`config.mk`:
```
export PLATFORM = ihp-sg13g2
export DESIGN_NAME = dec_ex_stage_flat
export DESIGN_NICKNAME = d
export VERILOG_FILES = /design/src/rtl/dec_ex_stage_if.sv /design/src/rtl/dec_ex_stage.sv /design/src/flat_wrapper.sv
export SDC_FILE = /design/constraint.sdc
export NUM_CORES = 1
export LEC_CHECK = 0
export ABC_CLOCK_PERIOD_IN_PS = 2600
export BUFFER_PORTS_ARGS = -buffer_cell sg13g2_buf_2
export CORE_MARGIN = 22
export CORE_UTILIZATION = 28
export CTS_CLUSTER_SIZE = 5
export DETAILED_ROUTE_END_ITERATION = 12
export PLACE_DENSITY = 0.63
export SETUP_SLACK_MARGIN = 0.4
export SYNTH_ARGS = -nofsm -noshare
export SYNTH_HDL_FRONTEND = slang
export SYNTH_SLANG_ARGS = --single-unit
```
`constraint.sdc`:
```
create_clock -name clk -period 2.6 [get_ports clk]
set_clock_uncertainty 0.15 [all_clocks]
set_input_delay 0.13 -clock clk [delete_from_list [all_inputs] [get_ports clk]]
set_output_delay 0.13 -clock clk [all_outputs]
set_load 0.005 [all_outputs]
```
`src/rtl/dec_ex_stage_if.sv`:
```
// Decode-to-execute bundle: decode-side fields, flush request, and the
// registered EX-side copies plus stall outputs produced by dec_ex_stage.
interface dec_ex_stage_if #(
    parameter int DATA_W = 32,
    parameter int CNT_W  = 16
);
    logic [4:0]        dec_rs;
    logic [4:0]        dec_rt;
    logic [4:0]        dec_rd;
    logic [DATA_W-1:0] dec_rd1;
    logic [DATA_W-1:0] dec_rd2;
    logic [DATA_W-1:0] dec_imm;
    logic              dec_regwrite;
    logic              dec_memtoreg;
    logic              dec_memwrite;
    logic              dec_alusrc;
    logic              dec_regdst;
    logic [2:0]        dec_alucontrol;
    logic              dec_valid;
    logic              dec_uses_rt;
    logic              ex_flush;

    logic [4:0]        dec_ex_rs;
    logic [4:0]        dec_ex_rt;
    logic [4:0]        dec_ex_rd;
    logic [DATA_W-1:0] dec_ex_rd1;
    logic [DATA_W-1:0] dec_ex_rd2;
    logic [DATA_W-1:0] dec_ex_imm;
    logic              dec_ex_regwrite;
    logic              dec_ex_memtoreg;
    logic              dec_ex_memwrite;
    logic              dec_ex_alusrc;
    logic              dec_ex_regdst;
    logic [2:0]        dec_ex_alucontrol;
    logic              dec_ex_valid;
    logic              stall_fd;
    logic [CNT_W-1:0]  stall_count;

    modport master (
        output dec_rs, dec_rt, dec_rd, dec_rd1, dec_rd2, dec_imm,
               dec_regwrite, dec_memtoreg, dec_memwrite, dec_alusrc, dec_regdst,
               dec_alucontrol, dec_valid, dec_uses_rt, ex_flush,
        input  dec_ex_rs, dec_ex_rt, dec_ex_rd, dec_ex_rd1, dec_ex_rd2, dec_ex_imm,
               dec_ex_regwrite, dec_ex_memtoreg, dec_ex_memwrite, dec_ex_alusrc,
               dec_ex_regdst, dec_ex_alucontrol, dec_ex_valid, stall_fd, stall_count
    );

    modport slave (
        input  dec_rs, dec_rt, dec_rd, dec_rd1, dec_rd2, dec_imm,
               dec_regwrite, dec_memtoreg, dec_memwrite, dec_alusrc, dec_regdst,
               dec_alucontrol, dec_valid, dec_uses_rt, ex_flush,
        output dec_ex_rs, dec_ex_rt, dec_ex_rd, dec_ex_rd1, dec_ex_rd2, dec_ex_imm,
               dec_ex_regwrite, dec_ex_memtoreg, dec_ex_memwrite, dec_ex_alusrc,
               dec_ex_regdst, dec_ex_alucontrol, dec_ex_valid, stall_fd, stall_count
    );
endinterface

```
`src/rtl/dec_ex_stage.sv`:
```
// Decode/execute pipeline register with load-use hazard detection, flush
// bubbling and a saturating stall-cycle counter.
module dec_ex_stage #(
    parameter int DATA_W = 32,
    parameter int CNT_W  = 16
) (
    input  logic           clk,
    input  logic           reset,
    dec_ex_stage_if.slave  bus
);
    logic hazard;
    logic bubble;

    // Only a valid load in EX whose destination is a real register can stall.
    always_comb begin
        hazard = bus.dec_ex_valid & bus.dec_ex_memtoreg & (bus.dec_ex_rt != 5'd0) &
                 bus.dec_valid &
                 ((bus.dec_ex_rt == bus.dec_rs) |
                  (bus.dec_uses_rt & (bus.dec_ex_rt == bus.dec_rt)));
        bubble = hazard | bus.ex_flush | ~bus.dec_valid;
    end

    assign bus.stall_fd = hazard & ~bus.ex_flush;

    always_ff @(posedge clk or posedge reset) begin
        if (reset) begin
            bus.dec_ex_rs         <= '0;
            bus.dec_ex_rt         <= '0;
            bus.dec_ex_rd         <= '0;
            bus.dec_ex_rd1        <= '0;
            bus.dec_ex_rd2        <= '0;
            bus.dec_ex_imm        <= '0;
            bus.dec_ex_regwrite   <= 1'b0;
            bus.dec_ex_memtoreg   <= 1'b0;
            bus.dec_ex_memwrite   <= 1'b0;
            bus.dec_ex_alusrc     <= 1'b0;
            bus.dec_ex_regdst     <= 1'b0;
            bus.dec_ex_alucontrol <= '0;
            bus.dec_ex_valid      <= 1'b0;
        end else if (bubble) begin
            bus.dec_ex_rs         <= '0;
            bus.dec_ex_rt         <= '0;
            bus.dec_ex_rd         <= '0;
            bus.dec_ex_rd1        <= '0;
            bus.dec_ex_rd2        <= '0;
            bus.dec_ex_imm        <= '0;
            bus.dec_ex_regwrite   <= 1'b0;
            bus.dec_ex_memtoreg   <= 1'b0;
            bus.dec_ex_memwrite   <= 1'b0;
            bus.dec_ex_alusrc     <= 1'b0;
            bus.dec_ex_regdst     <= 1'b0;
            bus.dec_ex_alucontrol <= '0;
            bus.dec_ex_valid      <= 1'b0;
        end else begin
            bus.dec_ex_rs         <= bus.dec_rs;
            bus.dec_ex_rt         <= bus.dec_rt;
            bus.dec_ex_rd         <= bus.dec_rd;
            bus.dec_ex_rd1        <= bus.dec_rd1;
            bus.dec_ex_rd2        <= bus.dec_rd2;
            bus.dec_ex_imm        <= bus.dec_imm;
            bus.dec_ex_regwrite   <= bus.dec_regwrite;
            bus.dec_ex_memtoreg   <= bus.dec_memtoreg;
            bus.dec_ex_memwrite   <= bus.dec_memwrite;
            bus.dec_ex_alusrc     <= bus.dec_alusrc;
            bus.dec_ex_regdst     <= bus.dec_regdst;
            bus.dec_ex_alucontrol <= bus.dec_alucontrol;
            bus.dec_ex_valid      <= 1'b1;
        end
    end

    always_ff @(posedge clk or posedge reset) begin
        if (reset) begin
            bus.stall_count <= '0;
        end else if (bus.stall_fd && (bus.stall_count != {CNT_W{1'b1}})) begin
            bus.stall_count <= bus.stall_count + CNT_W'(1);
        end
    end
endmodule

```
`src/flat_wrapper.sv`:
```
// flat-port wrapper written by rule: the top's interface ports become plain ports
module dec_ex_stage_flat 
#(
    parameter int DATA_W = 32,
    parameter int CNT_W  = 16
)
  (clk, reset, bus_dec_rs, bus_dec_rt, bus_dec_rd, bus_dec_rd1, bus_dec_rd2, bus_dec_imm, bus_dec_regwrite, bus_dec_memtoreg, bus_dec_memwrite, bus_dec_alusrc, bus_dec_regdst, bus_dec_alucontrol, bus_dec_valid, bus_dec_uses_rt, bus_ex_flush, bus_dec_ex_rs, bus_dec_ex_rt, bus_dec_ex_rd, bus_dec_ex_rd1, bus_dec_ex_rd2, bus_dec_ex_imm, bus_dec_ex_regwrite, bus_dec_ex_memtoreg, bus_dec_ex_memwrite, bus_dec_ex_alusrc, bus_dec_ex_regdst, bus_dec_ex_alucontrol, bus_dec_ex_valid, bus_stall_fd, bus_stall_count);
  dec_ex_stage_if #(.DATA_W(DATA_W), .CNT_W(CNT_W)) bus_i ();
  input  logic clk;
  input  logic reset;
  input wire logic [$bits(bus_i.dec_rs)-1:0] bus_dec_rs;
  input wire logic [$bits(bus_i.dec_rt)-1:0] bus_dec_rt;
  input wire logic [$bits(bus_i.dec_rd)-1:0] bus_dec_rd;
  input wire logic [$bits(bus_i.dec_rd1)-1:0] bus_dec_rd1;
  input wire logic [$bits(bus_i.dec_rd2)-1:0] bus_dec_rd2;
  input wire logic [$bits(bus_i.dec_imm)-1:0] bus_dec_imm;
  input wire logic [$bits(bus_i.dec_regwrite)-1:0] bus_dec_regwrite;
  input wire logic [$bits(bus_i.dec_memtoreg)-1:0] bus_dec_memtoreg;
  input wire logic [$bits(bus_i.dec_memwrite)-1:0] bus_dec_memwrite;
  input wire logic [$bits(bus_i.dec_alusrc)-1:0] bus_dec_alusrc;
  input wire logic [$bits(bus_i.dec_regdst)-1:0] bus_dec_regdst;
  input wire logic [$bits(bus_i.dec_alucontrol)-1:0] bus_dec_alucontrol;
  input wire logic [$bits(bus_i.dec_valid)-1:0] bus_dec_valid;
  input wire logic [$bits(bus_i.dec_uses_rt)-1:0] bus_dec_uses_rt;
  input wire logic [$bits(bus_i.ex_flush)-1:0] bus_ex_flush;
  output wire logic [$bits(bus_i.dec_ex_rs)-1:0] bus_dec_ex_rs;
  output wire logic [$bits(bus_i.dec_ex_rt)-1:0] bus_dec_ex_rt;
  output wire logic [$bits(bus_i.dec_ex_rd)-1:0] bus_dec_ex_rd;
  output wire logic [$bits(bus_i.dec_ex_rd1)-1:0] bus_dec_ex_rd1;
  output wire logic [$bits(bus_i.dec_ex_rd2)-1:0] bus_dec_ex_rd2;
  output wire logic [$bits(bus_i.dec_ex_imm)-1:0] bus_dec_ex_imm;
  output wire logic [$bits(bus_i.dec_ex_regwrite)-1:0] bus_dec_ex_regwrite;
  output wire logic [$bits(bus_i.dec_ex_memtoreg)-1:0] bus_dec_ex_memtoreg;
  output wire logic [$bits(bus_i.dec_ex_memwrite)-1:0] bus_dec_ex_memwrite;
  output wire logic [$bits(bus_i.dec_ex_alusrc)-1:0] bus_dec_ex_alusrc;
  output wire logic [$bits(bus_i.dec_ex_regdst)-1:0] bus_dec_ex_regdst;
  output wire logic [$bits(bus_i.dec_ex_alucontrol)-1:0] bus_dec_ex_alucontrol;
  output wire logic [$bits(bus_i.dec_ex_valid)-1:0] bus_dec_ex_valid;
  output wire logic [$bits(bus_i.stall_fd)-1:0] bus_stall_fd;
  output wire logic [$bits(bus_i.stall_count)-1:0] bus_stall_count;
  assign bus_i.dec_rs = bus_dec_rs;
  assign bus_i.dec_rt = bus_dec_rt;
  assign bus_i.dec_rd = bus_dec_rd;
  assign bus_i.dec_rd1 = bus_dec_rd1;
  assign bus_i.dec_rd2 = bus_dec_rd2;
  assign bus_i.dec_imm = bus_dec_imm;
  assign bus_i.dec_regwrite = bus_dec_regwrite;
  assign bus_i.dec_memtoreg = bus_dec_memtoreg;
  assign bus_i.dec_memwrite = bus_dec_memwrite;
  assign bus_i.dec_alusrc = bus_dec_alusrc;
  assign bus_i.dec_regdst = bus_dec_regdst;
  assign bus_i.dec_alucontrol = bus_dec_alucontrol;
  assign bus_i.dec_valid = bus_dec_valid;
  assign bus_i.dec_uses_rt = bus_dec_uses_rt;
  assign bus_i.ex_flush = bus_ex_flush;
  assign bus_dec_ex_rs = bus_i.dec_ex_rs;
  assign bus_dec_ex_rt = bus_i.dec_ex_rt;
  assign bus_dec_ex_rd = bus_i.dec_ex_rd;
  assign bus_dec_ex_rd1 = bus_i.dec_ex_rd1;
  assign bus_dec_ex_rd2 = bus_i.dec_ex_rd2;
  assign bus_dec_ex_imm = bus_i.dec_ex_imm;
  assign bus_dec_ex_regwrite = bus_i.dec_ex_regwrite;
  assign bus_dec_ex_memtoreg = bus_i.dec_ex_memtoreg;
  assign bus_dec_ex_memwrite = bus_i.dec_ex_memwrite;
  assign bus_dec_ex_alusrc = bus_i.dec_ex_alusrc;
  assign bus_dec_ex_regdst = bus_i.dec_ex_regdst;
  assign bus_dec_ex_alucontrol = bus_i.dec_ex_alucontrol;
  assign bus_dec_ex_valid = bus_i.dec_ex_valid;
  assign bus_stall_fd = bus_i.stall_fd;
  assign bus_stall_count = bus_i.stall_count;
  dec_ex_stage #(.DATA_W(DATA_W), .CNT_W(CNT_W)) u_core (.clk(clk), .reset(reset), .bus(bus_i));
endmodule
```
## Word-level counts from Yosys, hierarchy flattened

Cells that the tools add are included.

- Register bits: 136
- Bits of input ports: 124
- Output and inout port bits: 137
- Word-level logic and storage cells: 44

- Add/subtract/negate cells: 1
- Eq/ne operators: 3
- Mux-type cells: 13
- Bitwise operators: 11
- Reduce and logical (&&, ||, !) cells: 2

Operators by type and width:

| operator | number |
|---|---|
| $mux 32 | 3 |
| $add 16x1->16 const B | 1 |
| $ne 16x16->1 const B | 1 |
| $mux 5 | 3 |
| $eq 5x5->1 | 2 |
| $and 1x1->1 | 6 |
| $mux 1 | 6 |
| $reduce_bool 5->1 | 1 |
| $mux 3 | 1 |
| $or 1x1->1 | 3 |
| $not 1->1 | 2 |
| $logic_and 1x1->1 | 1 |

## Longest topological paths before layout

Gate-level depths: netlist (run 1).

- Depth after elaboration: 7
- Mapped depth: 9
- Depth with buffers taken out: 5

## Worst setup path before layout (run 1)

No wires, ideal clock.

- Path kind: reg2reg
- From: register u_core.bus.dec_ex_rt[1] (netlist name)
- To: register u_core.bus.dec_ex_alucontrol[0] (netlist name)
- Setup time: 116 ps
- Arrival time: 1032 ps
- Path slack: 1302 ps
- Stages on the path, launching flop included: 10
- Period minus slack after synthesis: 1298 ps
- Cells stage by stage: dfrbpq_1 xor2_1 nor4_1 a22oi_1 buf_4 o21ai_1 buf_2 buf_8 buf_8 nor2_1

- Word-level cells in the longest chain between the ends: 7
- Elaborated cells on any way between the ends: 11
- Those cells by class: eq/ne (2); mux (1); bitwise (7); reduce/logical (1)

Ends and longest elaborated chain:

| what | RTL line | source |
|---|---|---|
| $eq 5x5->1 or $reduce_bool 5->1 (tied branches) | dec_ex_stage.sv:19, dec_ex_stage.sv:16 |  |
| $and 1x1->1, on equally long branches | dec_ex_stage.sv:19, dec_ex_stage.sv:16 |  |
| $or 1x1->1 or $and 1x1->1 (tied branches) | dec_ex_stage.sv:18, dec_ex_stage.sv:16 |  |
| $and 1x1->1 * | dec_ex_stage.sv:17 | `bus.dec_valid &` |
| $or 1x1->1 * (2 in a row) | dec_ex_stage.sv:20 | `bubble = hazard \| bus.ex_flush \| ~bus.dec_valid;` |
| $mux 3 * | dec_ex_stage.sv:40 | `end else if (bubble) begin` |

Every way passes the cells marked *; elsewhere a longest branch is shown, timed or not.
A chain may end at the register's enable or synchronous reset.

## Worst setup path in the final report (run 1)

- From: register u_core.bus.dec_ex_rt[1] (netlist name)
- To: register u_core.bus.dec_ex_imm[28] (netlist name)

- Word-level cells in the longest chain between the ends: 7
- Elaborated cells on any way between the ends: 11
- Those cells by class: eq/ne (2); mux (1); bitwise (7); reduce/logical (1)

Ends and longest elaborated chain:

| what | RTL line |
|---|---|
| $eq 5x5->1 or $reduce_bool 5->1 (tied branches) | dec_ex_stage.sv:19, dec_ex_stage.sv:16 |
| $and 1x1->1, on equally long branches | dec_ex_stage.sv:19, dec_ex_stage.sv:16 |
| $or 1x1->1 or $and 1x1->1 (tied branches) | dec_ex_stage.sv:18, dec_ex_stage.sv:16 |
| $and 1x1->1 * | dec_ex_stage.sv:17 |
| $or 1x1->1 * (2 in a row) | dec_ex_stage.sv:20 |
| $mux 32 * | dec_ex_stage.sv:40 |

Marks and branches as above.

==> results of run 1 <==
repair_timing:
item	4_1_cts	5_1_grt
hold endpoints to repair	137	0
gates resized for setup	0	0
hold buffers	123	0
cell usage after synthesis (all sizes together), types with 2 or more instances:
master and number:
buf 16, dfrbpq 136, inv 127, nand2 5
nand3 6, nand4 6, nor2 122, nor3 11
nor4 8, or2 2, or4 2, xnor2 4
xor2 20
layout make-up:
cell class / instances / area share, %
clock buffer: 49 / 9.80
multi-input combinational: 194 / 11.3
inverter: 127 / 4.51
clock inverter: 8 / 0.284
timing repair buffer: 429 / 30.7
sequential: 136 / 43.4
power by group:
group          switching [mW]  internal (mW)  total (mW)
clock network           0.773           1.83        2.60
registers              0.0145           2.91        2.92
logic                   0.148          0.213       0.361
total                   0.935           4.95        5.89
registers in the layout (all words and copies together), names as in the netlist, 3 cells and up:
| register | count |
|---|---|
| u_core.bus.dec_ex_imm | 32 |
| u_core.bus.dec_ex_alucontrol | 3 |
| u_core.bus.dec_ex_rd | 5 |
| u_core.bus.dec_ex_rt | 5 |
| u_core.bus.dec_ex_rd2 | 32 |
| u_core.bus.dec_ex_rs | 5 |
| u_core.bus.stall_count | 16 |
| u_core.bus.dec_ex_rd1 | 32 |
through the flow:
| stage | hold WS, ps | setup slack [ps] | cell area (um2) |
|---|---|---|---|
| global route | 106 | 525 | 15400 |
| CTS | 104 | 672 | 15400 |
| floorplan | 63.7 | 925 | 9400 |
| finish | 133 | 720 | 15400 |
| detailed placement | 127 | 696 | 11800 |
| global placement | 127 | 697 | 11800 |
per-layer routing:
metal   share of wire (%)  wire length (um)
Metal2                 56             15300
Metal3                 42             11700
Metal4                2.2               609
Metal5                  0                 0
path summary, 6_finish.rpt:
kind,startpoint,to,slack (ps)
min in group asynchronous,reset,u_core.bus.dec_ex_imm[26],260
worst min-delay path,u_core.bus.stall_count[7],u_core.bus.stall_count[7],130
worst max register to register,u_core.bus.dec_ex_rt[1],u_core.bus.dec_ex_imm[28],720
worst min register to register,u_core.bus.stall_count[7],u_core.bus.stall_count[7],130
max in group asynchronous,reset,u_core.bus.dec_ex_rd1[15],1340
worst max-delay path,u_core.bus.dec_ex_rt[1],u_core.bus.dec_ex_imm[28],720
kinds of logic after synthesis:
kind of cell / count (synthesis) / share of synthesized area (%)
simple gates: 165 / 14.1
buf+inv: 143 / 10.7
flops: 136 / 70.9
xor+xnor: 24 / 3.71
compound gates: 4 / 0.444
mux: 1 / 0.193
critical path: cells and delay by family, from the launching register on:
kind | cells | cell delay (ps)
AOI/OAI and AO/OA | 2 | 460
DFF | 1 | 210
and+or+nand+nor | 2 | 220
xor gates and xnor gates | 1 | 120
buffers and inverters | 4 | 590
==> flow_summary.json, run 1 <==
{
  "outcome": "finished with violations",
  "violations": "max-fanout violations",
  "clk_latency_ps": 370,
  "clock_tree.root_cell": "buf_8",
  "clk_pin_slew_ps": 30,
  "min_period_over_period_pct": 72.3,
  "diodes": 0,
  "dieArea_um2": 51600,
  "ioPinCount": 261,
  "syn_to_final_growth_pct": 63.3,
  "grtUsagemetal3_pct": 10.8,
  "fmax_mhz": 532,
  "r2r.worst_path.cells": 9,
  "cts.sink_count": 136,
  "drtPass1Iterations": 4,
  "yosysUniqueCellTypes": 26,
  "yosysTopAreaCellShare_pct": 70.9,
  "grt_first_pass_wirelength_mm": 40.0,
  "syn-cell-area_um2": 9400,
  "ant_nets": 0,
  "core_area_um2": 33200,
  "required_ps": 2700,
  "rows": 48,
  "dp_cells": 763,
  "setup_viol_count_final": 0,
  "grt_pass1_vias": 4936,
  "drive_gt1_share_pct": 33.8,
  "layout.cells.non_filler": 943,
  "fillers": 1848,
  "register_area_um2": 6660,
  "relSlewSlack_pct": 87.5,
  "ir_drop_v": 0.00549,
  "worstPathCellList": "xor2_1, nor4_1, a22oi_1, o21ai_1, buf_8, buf_1, buf_2, buf_1, nor2_1",
  "min_path_cells": 1,
  "worst_setup_path_end_kind": "flop",
  "dr_total_vias": 4598,
  "critPathLaunchType": "flop",
  "cp_max_fo": 8,
  "die_h_um": 227,
  "tns_ps": 0,
  "finalPower_mw": 5.89,
  "final_cell_mix": "262 x buf_2, 136 x dfrbpq_1, 134 x inv_1, 123 x dlygate4sd3_1, 122 x nor2_1",
  "hold_viol_final": 0,
  "cpMostUsedCell": "buf_1",
  "maxCapViolCount": 0,
  "multi_input_area_um2": 1730,
  "worst_slew_pin_slew_ps": 315,
  "synth_top_area_cell": "dfrbpq_1",
  "ys_ff_latch": 136,
  "start_util_pct": 28.3,
  "io_buffer_count": 260,
  "cts_setup_buffers": 0,
  "final_nets": 1061,
  "dp.final_hpwl_mm": 19.9,
  "vias_per_cell": 4.88,
  "antenna_found_initial": 0,
  "p_leak_nw": 1270,
  "place_congestion": 0.590,
  "clk_path_buf_depth": 3,
  "drv_slew": 0,
  "postLayoutCoreUtil_pct": 46.3,
  "final_common_cell": "buf_2",
  "metal2_usage_pct": 18.7,
  "synth_area_leaders": "dfrbpq_1 71%, nor2_1 9.4%, inv_1 7.4%, xor2_1 3.1%, buf_8 2.8%",
  "cpMaxStageDelayCell": "o21ai_1",
  "arrival_ps": 1980,
  "hold_path.class": "reg2reg",
  "drtIter0Drc": 165,
  "finalWirelength_mm": 27.7,
  "routedWlPerCell_um": 29.3,
  "drc": 0,
  "grt_overflow": 0,
  "yosys_most_used_dff": "dfrbpq_1",
  "synth_cells": 473,
  "avgSynthCellArea_um2": 19.9,
  "powerDensity_nw_per_um2": 383,
  "seq_area_frac_synth_pct": 70.9,
  "track_usage_pct": 7.20,
  "rsz0062_at_grt": "no",
  "synth_warnings": 1,
  "period_needed_ps": 1880,
  "grt_max_degree": 17,
  "top_usage_layer": "Metal2",
  "synth_nets": 597,
  "slowest_delay_ps": 250,
  "path_class": "reg2reg",
  "drv_fanout": 1,
  "use_metal4_pct": 0.205,
  "cts_tree": "done",
  "nWellTaps": 0,
  "numCtsBuffers": 49,
  "ctsHtreeMaxLevel": 5,
  "fp.dieW_um": 227
}
Power figures use the tool's default switching activity.
==> inputs of run 2 (changes only) <==
--- a/config.mk
+++ b/config.mk
@@ -5,7 +5,7 @@
 export SDC_FILE = /design/constraint.sdc
 export NUM_CORES = 1
 export LEC_CHECK = 0
-export ABC_CLOCK_PERIOD_IN_PS = 2600
+export ABC_CLOCK_PERIOD_IN_PS = 1600
 export BUFFER_PORTS_ARGS = -buffer_cell sg13g2_buf_2
 export CORE_MARGIN = 22
 export CORE_UTILIZATION = 28
==> constraint.sdc (replaced) <==
create_clock -name clk -period 1.6 [get_ports clk]
set_clock_uncertainty 0.15 [all_clocks]
set_input_delay 0.08 -clock clk [delete_from_list [all_inputs] [get_ports clk]]
set_output_delay 0.08 -clock clk [all_outputs]
set_load 0.005 [all_outputs]
==> run 2 against run 1 <==
The flow finishes with violations (negative hold slack, max-fanout violations). Sequential cell count unchanged. Combinational power is 120% higher. Clock power is 63% higher. Global-route usage fell by 0.066 points. Sequential power is 63% higher. Via count up 4.2%. Register-to-register slack got worse by 620 ps. Die area did not move. Power grew 66%.
==> flow_summary.json, run 2 (synthesis results as in run 1) <==
{
  "outcome": "finished with violations",
  "violations": "negative hold slack, max-fanout violations",
  "fp.dieW_um": 227,
  "fmax_mhz": 663,
  "min_period_over_period_pct": 94.2,
  "numCtsBuffers": 49,
  "maxCapViolCount": 0,
  "rsz0062_at_grt": "yes",
  "nWellTaps": 0,
  "io_buffer_count": 260,
  "grt_pass1_vias": 5055,
  "drv_fanout": 1,
  "syn_to_final_growth_pct": 86.2,
  "final_cell_mix": "267 x buf_2, 133 x inv_1, 126 x dfrbpq_1, 121 x dlygate4sd3_1, 118 x nor2_2",
  "tns_ps": 0,
  "setup_viol_count_final": 0,
  "powerDensity_nw_per_um2": 559,
  "vias_per_cell": 4.87,
  "r2r_start": "u_core.bus.dec_ex_rt[1]",
  "hold_slack_ps": -86.9,
  "die_h_um": 227,
  "wl_metal2_mm": 16.0,
  "drc": 0,
  "start_util_pct": 28.3,
  "rows": 48,
  "period_needed_ps": 1510,
  "ir_drop_v": 0.00487,
  "r2r.worst_path.cells": 9,
  "clk_path_buf_depth": 3,
  "grt_overflow": 0,
  "worst_slew_pin_slew_ps": 276,
  "startpoint": "u_core.bus.dec_ex_rt[1]",
  "critPathLaunchType": "flop",
  "dieArea_um2": 51600,
  "cts_tree": "done",
  "antenna_found_initial": 0,
  "required_ps": 1370,
  "ioPinCount": 261,
  "postLayoutCoreUtil_pct": 52.8,
  "relSlewSlack_pct": 89.0,
  "wl_metal4_um": 950,
  "finalWirelength_mm": 28.2,
  "reg2reg_slack_ps": 100,
  "routedWlPerCell_um": 28.7,
  "drtIter0Drc": 255,
  "worst_setup_path_end_kind": "output port",
  "cp_max_fo": 3,
  "drv_slew": 0,
  "ctsHtreeMaxLevel": 5,
  "drive_gt1_share_pct": 51.6,
  "cp-endpoint": "bus_stall_fd",
  "reg.largest.list": "u_core.bus.dec_ex_imm: 32 flops, u_core.bus.dec_ex_rd1: 32 flops, u_core.bus.dec_ex_rd2: 32 flops",
  "core_area_um2": 33200,
  "arrival_ps": 1280,
  "clk_latency_ps": 370,
  "grt_first_pass_wirelength_mm": 40.3,
  "final_common_cell": "buf_2",
  "path_class": "reg2out",
  "r2r_end": "u_core.bus.stall_count[14]",
  "ant_nets": 0,
  "grt_max_degree": 17,
  "drtPass1Iterations": 4,
  "wl_metal3_mm": 11.2,
  "cts_hold_buf": 121,
  "track_usage_pct": 7.13,
  "diodes": 0,
  "clock_tree.root_cell": "buf_8",
  "hold_path.class": "in2reg",
  "cts.sink_count": 136,
  "dp.final_hpwl_mm": 19.8,
  "place_congestion": 0.599,
  "clk_pin_slew_ps": 30,
  "hold_viol_final": 6,
  "dr_total_vias": 4789,
  "topRoutingLayerUsed": "Metal4",
  "final_nets": 1099,
  "p_leak_nw": 1180
}
run 2: cell types whose count changed in the layout (fill, tap and decap cells not counted), moves of 3 or more:
cell | before | now
nor4_1 | 8 | 3
nor2_2 | 0 | 118
dfrbpq_1 | 136 | 126
buf_4 | 0 | 3
buf_2 | 262 | 267
buf_16 | 16 | 47
nor4_2 | 0 | 5
buf_8 | 34 | 39
nor3_2 | 1 | 11
nor2_1 | 122 | 4
nor3_1 | 10 | 0
dfrbpq_2 | 0 | 10
run 2: worst min path at each step:
stage | start | to | slack, ps | cells after the start
after floorplan | bus_dec_rt[0] | u_core.bus.dec_ex_rt[0] | 10 | 2
after global placement | bus_dec_rd2[20] | u_core.bus.dec_ex_rd2[20] | 80 | 3
after detailed placement | bus_dec_rd[3] | u_core.bus.dec_ex_rd[3] | 80 | 3
after CTS | bus_dec_valid | u_core.bus.stall_count[1] | -110 | 5
after global routing | bus_dec_valid | u_core.bus.stall_count[1] | -90 | 5
final | bus_dec_valid | u_core.bus.stall_count[0] | -90 | 4
run 2: per-layer routing:
layer,track usage (%),vias to the layer above
Metal5,0,-
Metal3,10.5,90
Metal1,-,2497
Metal2,18.6,2202
Metal4,0.359,0
run 2: critical path, stage by stage, from the launching register on:
cell and delay (ps):
dfrbpq_2 190, xor2_1 100, nor4_2 140, a22oi_1 110, buf_2 110, buf_8 70
nor3_2 70, buf_2 100
run 2: through the flow:
stage | cells | setup WS (ps) | instance area [um2] | total power [mW] | hold slack [ps]
6_report | 983 | 92.1 | 17500 | 9.79 | -86.9
5_1_grt | 983 | -18.6 | 17500 | 10.1 | -87.9
4_1_cts | 974 | 60.7 | 17000 | 9.79 | -112
3_5_place_dp | 778 | 66.0 | 12200 | 5.21 | 79.2
3_3_place_gp | 777 | 82.4 | 12200 | 5.20 | 78.1
2_1_floorplan | 473 | 329 | 9780 | 4.97 | 13.6
run 2: cell type report:
class | instances | area [um2]
Clock buffer | 51 | 1520
Clock inverter | 8 | 43.5
Fill cell | 1699 | 15700
Inverter | 127 | 702
Multi-Input combinational cell | 194 | 2290
Sequential cell | 136 | 6680
Timing Repair Buffer | 467 | 6270
run 2: power by group:
| part | total (mW) | switching [mW] | internal (mW) |
|---|---|---|---|
| Clock | 4.23 | 1.24 | 2.99 |
| Combinational | 0.812 | 0.301 | 0.510 |
| Sequential | 4.75 | 0.0224 | 4.73 |
| Total | 9.79 | 1.56 | 8.22 |
run 2: repair_timing:
action,CTS,global route
hold endpoints to repair,150,6
resized for setup,129,47
setup endpoints to repair,137,137
pin swaps,5,12
setup buffers,16,9
==> inputs of run 3 (changes only) <==
--- a/config.mk
+++ b/config.mk
@@ -7,12 +7,13 @@
 export LEC_CHECK = 0
 export ABC_CLOCK_PERIOD_IN_PS = 1600
 export BUFFER_PORTS_ARGS = -buffer_cell sg13g2_buf_2
+export CELL_PAD_IN_SITES_DETAIL_PLACEMENT = 0
+export CELL_PAD_IN_SITES_GLOBAL_PLACEMENT = 1
 export CORE_MARGIN = 22
 export CORE_UTILIZATION = 28
 export CTS_CLUSTER_SIZE = 5
 export DETAILED_ROUTE_END_ITERATION = 12
-export PLACE_DENSITY = 0.63
-export SETUP_SLACK_MARGIN = 0.4
+export PLACE_DENSITY = 0.76
 export SYNTH_ARGS = -nofsm -noshare
 export SYNTH_HDL_FRONTEND = slang
 export SYNTH_SLANG_ARGS = --single-unit
==> run 3 against run 2 <==
The run ends with max-fanout violations unresolved. Global-route usage is 0.15 points lower. Highest routed layer unchanged. Die area unchanged. Sequential share of layout area rose by 4.5 points. Final cell count is 2.7% lower. Wire length is 3.2% lower. Critical path type is now in2reg. Clock power hardly changed. Via count fell by 5.1%. Setup slack worse by 19 ps. Hold slack improved by 150 ps. Combinational power down 25%. Critical endpoint is now u_core.bus.stall_count[6]. Non-clock buffer count decreased by 25.
==> flow_summary.json, run 3 (synthesis results as in run 1) <==
{
  "relSlewSlack_pct": 90.4,
  "min_path_cells": 6,
  "clk_latency_ps": 360,
  "ir_drop_v": 0.00703,
  "final_cell_mix": "275 x buf_2, 136 x dfrbpq_1, 134 x inv_1, 123 x dlygate4sd3_1, 122 x nor2_1",
  "clock_tree.root_cell": "buf_8",
  "maxCapViolCount": 0,
  "drtIter0Drc": 217,
  "violations": "max-fanout violations",
  "fmax_mhz": 655,
  "io_buffer_count": 260,
  "swShare_pct": 15.6,
  "rows": 48,
  "critPathLaunchType": "primary input",
  "hold_path.class": "in2reg",
  "dr_total_vias": 4544,
  "cp_max_fo": 5,
  "drv_fanout": 1,
  "finalWirelength_mm": 27.3,
  "power_frac_seq_pct": 49.7,
  "rsz0062_at_grt": "no",
  "cts.sink_count": 136,
  "switchingPower_mw": 1.49,
  "share_comb_of_total_power_pct": 6.4,
  "layout.cells.non_filler": 956,
  "hold_viol_final": 0,
  "cts_tree": "done",
  "routedWlPerCell_um": 28.5,
  "dp.final_hpwl_mm": 20.0,
  "antenna_found_initial": 0,
  "worst_setup_path_end_kind": "flop",
  "ioPinCount": 261,
  "final_common_cell": "buf_2",
  "vias_per_cell": 4.75,
  "reg.largest.list": "u_core.bus.dec_ex_imm: 32 flops, u_core.bus.dec_ex_rd1: 32 flops, u_core.bus.dec_ex_rd2: 32 flops",
  "clk_path_buf_depth": 3,
  "grt_first_pass_wirelength_mm": 38.9,
  "p_int_mw": 8.06,
  "diodes": 0,
  "dp_cells": 774,
  "arrival_ps": 1610,
  "dieArea_um2": 51600,
  "r2r.worst_path.cells": 9,
  "die_h_um": 227,
  "final_nets": 1074,
  "place_congestion": 0.591,
  "start_util_pct": 28.3,
  "min_period_over_period_pct": 95.5,
  "numCtsBuffers": 49,
  "grt_max_degree": 17,
  "drc": 0,
  "power_frac_clock_pct": 43.9,
  "period_needed_ps": 1530,
  "required_ps": 1690,
  "drive_gt1_share_pct": 35.8,
  "powerDensity_nw_per_um2": 612,
  "fp.dieW_um": 227,
  "core_area_um2": 33200,
  "hold_slack_ps": 58.5,
  "ctsHtreeMaxLevel": 5,
  "nWellTaps": 0,
  "drv_slew": 0,
  "ant_nets": 0,
  "track_usage_pct": 6.98,
  "worst_slew_pin_slew_ps": 240,
  "grt_overflow": 0,
  "drtPass1Iterations": 4,
  "clk_pin_slew_ps": 30,
  "outcome": "finished with violations",
  "p_leak_nw": 1240,
  "grt_pass1_vias": 4830,
  "path_class": "in2reg",
  "syn_to_final_growth_pct": 66.1,
  "setup_viol_count_final": 0
}
[run 3: cell types whose count changed in the layout (fill, tap and decap cells not counted), sizes merged]
cell / delta
buf: -29
dlygate4sd3: +2
[run 3: metrics by stage]
stage	setup TNS (ps)	worst slack [ps]	power, mW	util [%]	cell area, um2
finish	0	72.7	9.55	47.1	15600
global route	0	4.85	9.83	47.1	15600
CTS	0	4.70	9.59	47.0	15600
detailed placement	-277	-39.4	5.20	36.2	12000
global placement	0	140	5.19	36.2	12000
floorplan	0	302	4.93	-	9410
[run 3: worst max-delay path, stage by stage]
cell and delay [ps]:
dlygate4sd3_1 350, buf_2 80, nor2b_2 130, dlygate4sd3_1 470
nand3_1 200, nor4_1 180, xor2_1 130
[run 3: layer usage]
metal	track usage, %	up-vias	wire, um
Metal1	-	2446	-
Metal2	18.2	2034	15500
Metal3	10.3	64	11100
Metal4	0.351	0	600
Metal5	0	-	0
[run 3: final timing paths]
path | endpoint | startpoint | slack [ps]
worst min register to register | u_core.bus.stall_count[7] | u_core.bus.stall_count[7] | 140
min in group asynchronous | u_core.bus.dec_ex_rd2[1] | reset | 320
max in group asynchronous | u_core.bus.dec_ex_imm[21] | reset | 550
worst max register to register | u_core.bus.dec_ex_imm[26] | u_core.bus.dec_ex_rt[4] | 110
worst min-delay path | u_core.bus.stall_count[2] | bus_dec_uses_rt | 60
worst max-delay path | u_core.bus.stall_count[6] | bus_dec_valid | 70
[run 3: area by class of cell]
class,instances,area [um2]
inverters,127,697
fillers,1889,17600
clock buffers,49,1500
clock inverters,8,43.5
multi-input cells,194,1750
repair buffers,442,4960
flip-flops and latches,136,6660
[run 3: what timing repair did]
item	in CTS	in global routing
setup buffers	1	1
pin swaps	1	2
hold endpoints to repair	151	0
cloned	0	0
resized for setup	0	4
hold buffers	123	0
setup endpoints to repair	8	10
[run 3: power by group through the flow]
stage | sequential, mW | clock (mW) | combinational (mW)
final | 4.75 | 4.20 | 0.612
after global routing | 4.75 | 4.42 | 0.665
after CTS | 4.75 | 4.24 | 0.607
after detailed placement | 4.78 | 0 | 0.416
after global placement | 4.78 | 0 | 0.412
after floorplan | 4.78 | 0 | 0.149
